File: config.mk
export PLATFORM = asap7
export DESIGN_NAME = lsf_lut_rd_seq
export DESIGN_NICKNAME = d
export VERILOG_FILES = /design/src/rtl/lsf_lut_rd_seq.sv
export SDC_FILE = /design/constraint.sdc
export NUM_CORES = 1
export LEC_CHECK = 0
export ABC_AREA = 1
export CAP_MARGIN = 20
export CORE_ASPECT_RATIO = 0.8
export CORE_MARGIN = 1
export CORE_UTILIZATION = 45
export CORNER = BC
export CTS_CLUSTER_SIZE = 20
export DETAILED_ROUTE_END_ITERATION = 7
export DONT_BUFFER_PORTS = 1
export GPL_TIMING_DRIVEN = 0
export HOLD_SLACK_MARGIN = 12.0
export PLACE_DENSITY = 0.73
export REMOVE_ABC_BUFFERS = 1
export SKIP_CTS_REPAIR_TIMING = 1
export SYNTH_ARGS = -nofsm -noshare
export SYNTH_HDL_FRONTEND = slang
export SYNTH_SLANG_ARGS = --single-unit
File: constraint.sdc
# times in ps, capacitances in fF
create_clock -name clk -period 170 [get_ports clk]
set_input_delay 34 -clock clk [delete_from_list [all_inputs] [get_ports clk]]
set_output_delay 34 -clock clk [all_outputs]
set_load 2 [all_outputs]
File: src/rtl/lsf_lut_rd_seq.sv
// LUT read sequencer: turns one start address into BURST_LEN banked ROM reads and streams the tagged words out.
// Define LSF_LUT_RD_SEQ_OVERLAP_EN to let the next burst start straight after the current one with no gap.
module lsf_lut_rd_seq #(
  parameter int LUT_ADDR_WIDTH  = 12,
  parameter int ROM_INDEX_WIDTH = 3,
  parameter int BURST_LEN       = 8,
  parameter int ROM_LATENCY     = 2,
  parameter int DATA_WIDTH      = 18,
  parameter int ANGLE_WIDTH     = 15
) (
  input  logic                                      clk,
  input  logic                                      rst_n,
  input  logic                                      flush,
  input  logic                                      req_vld,
  output logic                                      req_rdy,
  input  logic [LUT_ADDR_WIDTH-1:0]                 req_start_addr,
  input  logic [ANGLE_WIDTH-1:0]                    req_angle,
  output logic                                      rom_rd_en,
  output logic [ROM_INDEX_WIDTH-1:0]                rom_sel,
  output logic [LUT_ADDR_WIDTH-ROM_INDEX_WIDTH-1:0] rom_rd_addr,
  input  logic [DATA_WIDTH-1:0]                     rom_rd_data,
  output logic                                      out_vld,
  output logic [DATA_WIDTH-1:0]                     out_data,
  output logic [$clog2(BURST_LEN)-1:0]              out_idx,
  output logic                                      out_last,
  output logic [ANGLE_WIDTH-1:0]                    out_angle,
  output logic                                      busy
);

  localparam int IDX_W = $clog2(BURST_LEN);
  localparam logic [IDX_W-1:0] LAST_K = IDX_W'(BURST_LEN - 1);

`ifdef LSF_LUT_RD_SEQ_OVERLAP_EN
  localparam bit OVERLAP = 1'b1;
`else
  localparam bit OVERLAP = 1'b0;
`endif

  typedef enum logic [1:0] {
    S_IDLE,
    S_ISSUE,
    S_DRAIN
  } state_t;

  typedef struct packed {
    logic                   vld;
    logic [IDX_W-1:0]       idx;
    logic                   last;
    logic [ANGLE_WIDTH-1:0] angle;
  } tag_t;

  state_t                    r_state;
  logic [IDX_W-1:0]          r_k;
  logic [LUT_ADDR_WIDTH-1:0] r_addr;
  logic [ANGLE_WIDTH-1:0]    r_angle;
  logic                      r_rd_en;
  logic                      r_req_rdy;

  tag_t                      r_tag [1:ROM_LATENCY];
  tag_t                      w_tag0;
  logic                      w_pipe_busy;
  logic                      w_accept;

  logic                      r_out_vld;
  logic [DATA_WIDTH-1:0]     r_out_data;
  logic [IDX_W-1:0]          r_out_idx;
  logic                      r_out_last;
  logic [ANGLE_WIDTH-1:0]    r_out_angle;

  // req_rdy is only raised in states where starting a burst is legal, so an accept always starts one.
  assign w_accept = req_vld & r_req_rdy & ~flush;

  // NOTE: all sequential state uses non-blocking assignments so every register samples pre-edge values.
  always_ff @(posedge clk or negedge rst_n) begin
    if (!rst_n) begin
      r_state   <= S_IDLE;
      r_k       <= '0;
      r_addr    <= '0;
      r_angle   <= '0;
      r_rd_en   <= 1'b0;
      r_req_rdy <= 1'b1;
    end else if (flush) begin
      r_state   <= S_IDLE;
      r_rd_en   <= 1'b0;
      r_req_rdy <= 1'b1;
    end else if (w_accept) begin
      r_state   <= S_ISSUE;
      r_k       <= '0;
      r_addr    <= req_start_addr;
      r_angle   <= req_angle;
      r_rd_en   <= 1'b1;
      r_req_rdy <= 1'b0;
    end else begin
      case (r_state)
        S_ISSUE: begin
          if (r_k != LAST_K) begin
            r_k       <= r_k + IDX_W'(1);
            r_addr    <= r_addr + LUT_ADDR_WIDTH'(1);
            r_rd_en   <= 1'b1;
            r_req_rdy <= OVERLAP && (r_k == LAST_K - IDX_W'(1));
          end else begin
            r_state   <= S_DRAIN;
            r_rd_en   <= 1'b0;
            r_req_rdy <= OVERLAP;
          end
        end
        S_DRAIN: begin
          if (!w_pipe_busy) begin
            r_state   <= S_IDLE;
            r_req_rdy <= 1'b1;
          end
        end
        default: begin
          r_state   <= S_IDLE;
          r_rd_en   <= 1'b0;
          r_req_rdy <= 1'b1;
        end
      endcase
    end
  end

  // Tag of the strobe currently on the ROM port; it travels with the read until the data returns.
  assign w_tag0 = '{vld: r_rd_en, idx: r_k, last: (r_k == LAST_K), angle: r_angle};

  always_comb begin
    w_pipe_busy = 1'b0;
    for (int i = 1; i <= ROM_LATENCY; i++) begin
      w_pipe_busy = w_pipe_busy | r_tag[i].vld;
    end
  end

  // NOTE: the tag pipe is a handful of flops, not a RAM, so it is reset like any other register.
  always_ff @(posedge clk or negedge rst_n) begin
    if (!rst_n) begin
      for (int i = 1; i <= ROM_LATENCY; i++) begin
        r_tag[i] <= '0;
      end
      r_out_vld   <= 1'b0;
      r_out_data  <= '0;
      r_out_idx   <= '0;
      r_out_last  <= 1'b0;
      r_out_angle <= '0;
    end else if (flush) begin
      for (int i = 1; i <= ROM_LATENCY; i++) begin
        r_tag[i] <= '0;
      end
      r_out_vld <= 1'b0;
    end else begin
      r_tag[1] <= w_tag0;
      for (int i = ROM_LATENCY; i >= 2; i--) begin
        r_tag[i] <= r_tag[i-1];
      end
      r_out_vld <= r_tag[ROM_LATENCY].vld;
      // Payload only moves on a valid beat so it holds between bursts.
      if (r_tag[ROM_LATENCY].vld) begin
        r_out_data  <= rom_rd_data;
        r_out_idx   <= r_tag[ROM_LATENCY].idx;
        r_out_last  <= r_tag[ROM_LATENCY].last;
        r_out_angle <= r_tag[ROM_LATENCY].angle;
      end
    end
  end

  assign req_rdy     = r_req_rdy;
  assign rom_rd_en   = r_rd_en;
  assign rom_sel     = r_addr[ROM_INDEX_WIDTH-1:0];
  assign rom_rd_addr = r_addr[LUT_ADDR_WIDTH-1:ROM_INDEX_WIDTH];
  assign out_vld     = r_out_vld;
  assign out_data    = r_out_data;
  assign out_idx     = r_out_idx;
  assign out_last    = r_out_last;
  assign out_angle   = r_out_angle;
  assign busy        = (r_state != S_IDLE) | w_pipe_busy;

endmodule

# Yosys cells after proc, flatten, opt, wreduce, memory -nomap -nowiden
# Index checks and enable logic that the tools add are counted.
[totals] out_inout_bits=53 romBits=0 ram_bits=0 in_bits=49 word_cells=61 latch_bits=0 mem_count=0 ff_bits=112
[op_classes] n_reduce_logical=7 n_mux=21 mul=0 addsub=2 n_shift=0 bitwise=5 div=0 n_lt_le_gt_ge=0 eq_ne=7
[ops] op="$mux W40" n=1
[ops] op="$mux W12" n=3
[ops] op="$add A12 B1 Y12 const B" n=1
[ops] op="$mux W3" n=3
[ops] op="$mux W2" n=4
[ops] op="$ne A4 B4 Y1 const B" n=2
[ops] op="$mux W1" n=7
[ops] op="$ne A3 B3 Y1 const B" n=2
[ops] op="$reduce_and A2 Y1" n=3
[ops] op="$reduce_bool A2 Y1" n=3
[ops] op="$pmux W1 S2" n=2
[ops] op="$pmux W2 S2" n=1
[ops] op="$add A3 B1 Y3 const B" n=1
[ops] op="$eq A3 B3 Y1 const B" n=1
[ops] op="$reduce_and A3 Y1" n=1
[ops] op="$and A1 B1 Y1" n=2
[ops] op="$eq A2 B1 Y1 const B" n=1
[ops] op="$eq A2 B2 Y1 const B" n=1
[ops] op="$or A1 B1 Y1" n=2
[ops] op="$not A1 Y1" n=1

# Logic depth before layout (Yosys ltp)
# Gate-level depths: netlist of the first run.
[logic_depth] word_depth=5 mapped_depth=8 ltp_nobuf=7

# Least setup slack after synthesis of the first run
# OpenSTA, ideal clock, no wires.
[synth_timing] path_type="flip-flop to flip-flop" from="reg r_req_rdy, in the netlist req_rdy" to="reg r_addr[1]" setup_time_ps=15.3 n_path_buf=2 required_time_ps=154.7 setup_slack_ps=-19.7 arrival_ps=174.4 path_stages_with_launch=8 cell_sequence="DFFASRHQNx1 > INVx2 > AND3x1 > BUFx6f > AOI21x1 > BUFx6f > NAND2x2 > OAI21x1"
[synth_via] elab_chain_cells=4 word_cells_on_any_way=6 classes_between="1 x mux; 2 x bitwise; 3 x reduce/logical"
[synth_lines] element="start, declared" line_no="57" text="logic r_req_rdy;"
[synth_lines] element="start signal, assigned" line_no="100" text="r_req_rdy <= OVERLAP && (r_k == LAST_K - IDX_W'(1));"
[synth_lines] element="$and A1 B1 Y1 * (2 in a row)" line_no="71" text="assign w_accept = req_vld & r_req_rdy & ~flush;"
[synth_lines] element="$reduce_bool A2 Y1 (no source line)"
[synth_lines] element="$reduce_and A3 Y1 (no source line)"
[synth_lines] element="end signal, assigned" line_no="89" text="r_addr <= req_start_addr;"
[synth_lines] element="end signal, assigned" line_no="98" text="r_addr <= r_addr + LUT_ADDR_WIDTH'(1);"
[synth_lines] element="end, declared" line_no="54" text="logic [LUT_ADDR_WIDTH-1:0] r_addr;"
# Every way passes the cells marked *; elsewhere a longest branch is shown, timed or not.
# A chain may end at the register's enable or synchronous reset.

# Worst setup path in the final report of the first run
[layout_timing] from="reg r_req_rdy, in the netlist req_rdy" to="reg r_addr[0]"
# The elaborated chain is that of the path after synthesis.

==> out/summary.txt, run 1 <==
Max Buffers Root-to-Sink -> 2
pin count of the biggest net entering global routing -> 113
failing checks -> setup timing
GP Congestion -> 0.5441
Hold Vio Cnt, Final -> 0
Flop pwr share -> 44.1%
Crit path max-delay family -> buffers and inverters
WS Path Type -> reg -> reg
CTS tree -> done
worst clock skew -> 3.954 ps
synthesized flop and latch total -> 112
Tot Pwr -> 2999 uW
vias in the first global route -> 3608
Nets -> 792
Pleak -> 0.04311 uW
Reg2Reg Depth -> 8
area delta synth->final -> 32.83%
post-route ant nets -> 0
adder-cell share of the synthesized area -> 0%
hold path cells -> 4
Hold Path Class -> in -> reg
Peak Freq -> 5.108 GHz
Most Crowded Layer GR -> M2
post-synth cell types -> 21
Via density -> 5.873
number of max-cap violations -> 0
post-synth design cell area -> 71.98 um2
status -> finished with violations
switching part of the total -> 37.85%
Pint -> 1864 uW
core area -> 156.0 um2
Congestion Overflow GR -> 0
final setup margin -> -25.76 ps
Chip Height -> 13.31 um
Rows -> 41
WL/cell -> 1.651 um
n_diodes -> 0
Worst EP arrival -> 233 ps
most used cell, CP -> BUFx12f
I/O pins -> 102
Slew Viols, Final -> 0
M3 Resource Use GR -> 12.12%
grt M2 use -> 13.89%
Max VDD drop -> 0.01201 V
Post-DP HPWL -> 776.8 um
Mapped Cells -> 456
Total Wirelength -> 1.370 mm
final setup fails -> 33
CTS Root Buffer Type -> BUFx4
Power per Cell Area -> 31360 nW/um2
H-tree depth -> 3
first-pass GRT wire length -> 1.769 mm
number of DRC markers in iteration 0 -> 115
actual slew at the worst max-slew pin -> 236.0 ps
post-synthesis sequential area ratio -> 58.98%
Crit path buffers/inverters -> 4
dpl cell area -> 78.59 um2
DR vias -> 4875
M4 Usage GRT -> 3.019%
xor/xnor share of the synthesized area -> 0.6684%
Port Buf Inserts -> 0
net load switching power -> 1135 uW
post-layout min period -> 195.8 ps
Post-synth ARST share -> 100.0%
slowest stage delay, CP -> 48 ps
Avg Inst Size Synth -> 0.1579 um2
CP Launch Type -> register
simple-gate area share of the yosys netlist -> 19.95%
critical path depth in cells -> 8
slowest stage cell, crit path -> DFFASRHQNx1
drt pass-1 iters -> 3
flop-to-flop setup slack -> -26 ps
Reg-to-Reg End -> r_addr[0]
fin area -> 95.62 um2
Compound-Gate Fraction of Synth Area -> 13.75%
Die Area -> 214.9 um2
chip width -> 16.14 um
combinational power share -> 38.1%
Slew headroom -> 26.24%
GRT Total Usage -> 6.387%
synth warn -> 1
share of layout cells above drive strength 1 -> 34.76%
Worst setup EP type -> register
Req. time, crit path -> 208 ps
Sink Count -> 112
Initial Utilization -> 46.14%
Main synth FF type -> DFFASRHQNx1
Crit Path Max Fanout -> 8
min-delay src -> rom_rd_data[4]
Worst Setup SP -> req_rdy
clock latency on the worst-skew pair -> 51 ps
Reg clk slew, reported paths -> 27 ps
cts bufs inserted -> 9
Clk network pwr share -> 17.8%
RR Startpoint -> req_rdy
Final period util -> 115.2%
Critical Path End -> r_addr[0]
unrepaired setup endpoints after global routing -> true
DRC -> 0
largest family of logic cells by synthesized area -> simple AND/OR/NAND/NOR gates
critical path cell sequence -> INVx2 -> AND3x4 -> BUFx12f -> AOI21x1 -> BUFx10 -> BUFx12f -> NAND2x2 -> NAND2x1
-- synthesized netlist by cell type (all sizes together), types with 4 or more instances --
cell	number	area (um2)
INV	67	2.989
NAND2	46	4.491
OAI21	23	2.683
OA21	23	2.347
DFFASRHQN	112	42.46
NOR2	92	8.048
AO21	38	3.324
AND2	6	0.5249
AOI21	12	1.400
BUF	21	1.750
NAND3	4	0.6415
AND3	4	0.3499
-- flip-flops by register name, indices dropped and copies added (netlist names), 2 cells and up --
register	flops
r_tag	40
out_data	18
out_angle	15
r_angle	15
r_addr	12
out_idx	3
r_k	3
r_state	2
-- per-layer routing --
metal  part of all wire, %  wire [um]  vias up
M4                      11        149       58
M2                      34        465     2639
M3                      51        694      322
M1                       -          -     1856
M7                       0          0        -
M6                       0          0        0
M5                     4.4         60        0
-- area by class of cell --
type / instances / area [um2]
clock inverter: 6 / 1.035
tap: 82 / 2.391
clock buffer: 10 / 1.094
tie: 112 / 4.899
inverter: 67 / 3.149
multi-input combinational: 256 / 25.44
fill: 704 / 60.40
sequential: 112 / 42.46
timing repair buffer: 185 / 15.15
-- how the worst min path moves through the flow --
stage / end / slack [ps]
4_1_cts: r_addr[5] / -39
5_1_grt: r_angle[4] / 13
3_5_place_dp: r_addr[5] / 21
6_report: out_data[4] / 16
2_1_floorplan: req_rdy / 8
3_3_place_gp: r_addr[5] / 24
-- per-stage QoR --
stage / worst slack, ps / std cells / util, % / hold slack, ps / setup TNS [ps]
3_5_place_dp: -120.7 / 632 / 50.37 / 21.21 / -2150
6_report: -25.76 / 830 / 61.28 / 16.34 / -394.7
3_3_place_gp: -291.9 / 628 / 49.66 / 24.15 / -11359
4_1_cts: -125.5 / 648 / 51.73 / -39.08 / -2370
5_1_grt: -27.74 / 830 / 61.28 / 13.30 / -547.7
2_1_floorplan: -233.8 / 546 / - / 8.208 / -8744
-- cells by family (layout without fill, tap and decap cells) --
kind of cell / Yosys count / after routing
buffers and inverters: 88 / 268
DFF: 112 / 112
other: 1 / 112
xor gates and xnor gates: 3 / 3
AOI/OAI and AO/OA: 97 / 97
and+or+nand+nor: 155 / 156
-- tightest hold or removal path, cell delays in order --
cell and delay (ps):
BUFx2 10, BUFx2 12, BUFx2 12, AO21x1 15
-- power by group through the flow --
| stage | Clock (uW) | Sequential (uW) | Combinational [uW] |
|---|---|---|---|
| floorplan | 0 | 1330 | 780 |
| finish | 534 | 1320 | 1140 |
| global route | 569 | 1340 | 1200 |
| detailed placement | 0 | 1350 | 843 |
| CTS | 546 | 1320 | 846 |
| global placement | 0 | 1350 | 841 |
-- cell usage in the layout, fill, tap and decap left out --
| cell type | instances |
|---|---|
| BUFx2 | 137 |
| DFFASRHQNx1 | 112 |
| TIEHIx1 | 112 |
| NOR2x1 | 90 |
| INVx1 | 56 |
| BUFx3 | 42 |
| AO21x1 | 38 |
| NAND2x1 | 36 |
| OA21x2 | 23 |
| OAI21x1 | 23 |
| AOI21x1 | 12 |
| NAND2x2 | 10 |
| INVx2 | 9 |
| BUFx4 | 9 |
| AND2x2 | 5 |
| INVx3 | 3 |
| NOR2x2 | 3 |
| OR4x1 | 3 |
| NAND3x1 | 3 |
| BUFx12f | 3 |
| AND3x1 | 2 |
| INVx5 | 2 |
| XNOR2x2 | 2 |
| CKINVDCx6p67 | 2 |
| BUFx8 | 2 |
| AND3x4 | 1 |
| AND3x2 | 1 |
| OAI22x1 | 1 |
| NAND3x2 | 1 |
| AND2x4 | 1 |
| XOR2x2 | 1 |
| INVx4 | 1 |
| BUFx10 | 1 |
| BUFx16f | 1 |
Power figures use the tool's default switching activity.
==> run 2: changes to the inputs <==
--- a/config.mk
+++ b/config.mk
@@ -16,7 +16,7 @@
 export DONT_BUFFER_PORTS = 1
 export GPL_TIMING_DRIVEN = 0
 export HOLD_SLACK_MARGIN = 12.0
-export PLACE_DENSITY = 0.73
+export PLACE_DENSITY = 0.71
 export REMOVE_ABC_BUFFERS = 1
 export SKIP_CTS_REPAIR_TIMING = 1
 export SYNTH_ARGS = -nofsm -noshare
==> constraint.sdc (replaced) <==
# times in ps, capacitances in fF
create_clock -name clk -period 220 [get_ports clk]
set_input_delay 44 -clock clk [delete_from_list [all_inputs] [get_ports clk]]
set_output_delay 44 -clock clk [all_outputs]
set_load 2 [all_outputs]
==> out/summary.txt, run 2 (synthesis results as in run 1) <==
most frequent cells in the layout -> 112 x DFFASRHQNx1, 112 x TIEHIx1, 95 x BUFx2
Rows -> 41
Most flops, register -> r_tag
share of layout cells above drive strength 1 -> 25.56%
clock latency on the worst-skew pair -> 51 ps
Worst EP arrival -> 242 ps
chip width -> 16.14 um
M3 wire len -> 582 um
Initial Utilization -> 46.14%
Reg-to-Reg End -> r_addr[4]
final setup fails -> 0
max reg flops -> 40
Reg2Reg Depth -> 8
Nets -> 717
Die Area -> 214.9 um2
number of max-cap violations -> 0
wl on M2 -> 442 um
post-route ant nets -> 0
unrepaired setup endpoints after global routing -> false
first-pass GRT wire length -> 1.828 mm
slowest stage delay, CP -> 52 ps
Slew headroom -> 42.57%
most used cell, CP -> OAI21x1
GP Congestion -> 0.5444
Congestion Overflow GR -> 0
Chip Height -> 13.31 um
GRT Total Usage -> 6.501%
worst clock skew -> 4.402 ps
Hold Vio Cnt, Final -> 0
pin count of the biggest net entering global routing -> 113
actual slew at the worst max-slew pin -> 183.8 ps
Slew Viols, Final -> 0
CTS Root Buffer Type -> BUFx4
slowest stage cell, crit path -> DFFASRHQNx1
Post-DP HPWL -> 775.7 um
WS Path Type -> reg -> reg
Reg clk slew, reported paths -> 23 ps
Max VDD drop -> 0.008191 V
Power per Cell Area -> 25240 nW/um2
M4 WL -> 113 um
Pleak -> 0.03806 uW
Port Buf Inserts -> 0
Sink Count -> 112
I/O pins -> 102
Final period util -> 93.34%
post-layout min period -> 205.4 ps
number of DRC markers in iteration 0 -> 86
n_diodes -> 0
Via density -> 5.842
Finished Layout Cells -> 755
H-tree depth -> 3
Max Buffers Root-to-Sink -> 2
DR vias -> 4411
Worst setup EP type -> register
CP Launch Type -> register
critical path cell sequence -> INVx2 -> AND3x4 -> BUFx12f -> AOI21x1 -> BUFx10 -> INVx3 -> OAI21x1 -> OAI21x1
drt pass-1 iters -> 4
vias in the first global route -> 3818
WL/cell -> 1.591 um
Req. time, crit path -> 257 ps
flop-to-flop setup slack -> 15 ps
Worst Setup SP -> req_rdy
placed cells -> 633
DRC -> 0
Peak Freq -> 4.870 GHz
Critical Path End -> r_addr[4]
status -> finished, final reports clean
Total Wirelength -> 1.201 mm
Crit Path Max Fanout -> 19
CTS tree -> done
RR Startpoint -> req_rdy
cts bufs inserted -> 9
area delta synth->final -> 23.80%
Finished Core Util -> 57.12%
Hold Path Class -> in -> async
core area -> 156.0 um2
run 2: changes by cell type in the layout (fill, tap and decap cells not counted), moves of 2 or more:
cell | previous run | this run
BUFx2 | 137 | 95
BUFx3 | 42 | 10
INVx1 | 56 | 64
INVx2 | 9 | 2
CKINVDCx6p67 | 2 | 0
INVx3 | 3 | 1
NAND2x1 | 36 | 38
NAND2x2 | 10 | 8
NOR2x2 | 3 | 1
run 2: cell type report:
| cell class | instances | area, um2 |
|---|---|---|
| Tie cell | 112 | 4.899 |
| Fill cell | 746 | 66.91 |
| Multi-Input combinational cell | 255 | 24.92 |
| Tap cell | 82 | 2.391 |
| Inverter | 67 | 2.989 |
| Clock buffer | 12 | 1.502 |
| Clock inverter | 4 | 0.6124 |
| Sequential cell | 112 | 42.46 |
| Timing Repair Buffer | 111 | 9.346 |
run 2: worst min-delay path by stage:
| stage | slack (ps) | endpoint | depth (start not counted) |
|---|---|---|---|
| final | 8 | r_addr[1] | 2 |
| after global routing | 9 | r_addr[1] | 2 |
| after detailed placement | 33 | r_addr[4] | 0 |
| after floorplan | 18 | req_rdy | 0 |
| after global placement | 32 | r_addr[4] | 0 |
| after CTS | -28 | r_addr[4] | 0 |
run 2: per-stage QoR:
step	setup slack [ps]	area, um2	total power (uW)	hold slack (ps)	TNS [ps]
CTS	-75.46	81.02	2131	-28.33	-774.6
floorplan	-183.8	75.09	1633	18.21	-5194
finish	14.65	89.11	2249	8.430	0
global route	9.368	89.11	2334	8.510	0
detailed placement	-71.23	78.91	1697	32.68	-727.2
global placement	-245.2	77.48	1689	31.94	-8234
run 2: per-layer routing:
| layer | vias up | share of wire [%] | GRT usage (%) |
|---|---|---|---|
| M6 | 0 | 0 | 0 |
| M5 | 0 | 5.2 | 2.863 |
| M2 | 2449 | 37 | 14.22 |
| M4 | 60 | 9.4 | 3.037 |
| M1 | 1706 | - | - |
| M7 | - | 0 | 0 |
| M3 | 196 | 48 | 12.19 |
run 2: report_power, final:
part           internal, uW  total (uW)  switching [uW]
registers               879        1030             147
clock network           185         442             257
logic                   359         781             422
run 2: worst max-delay path: cells and delay by family, from the launching register on:
kind,cells,cell delay (ps)
buf+inv,4,70
flops,1,52
compound gates,3,40
simple gates,1,24
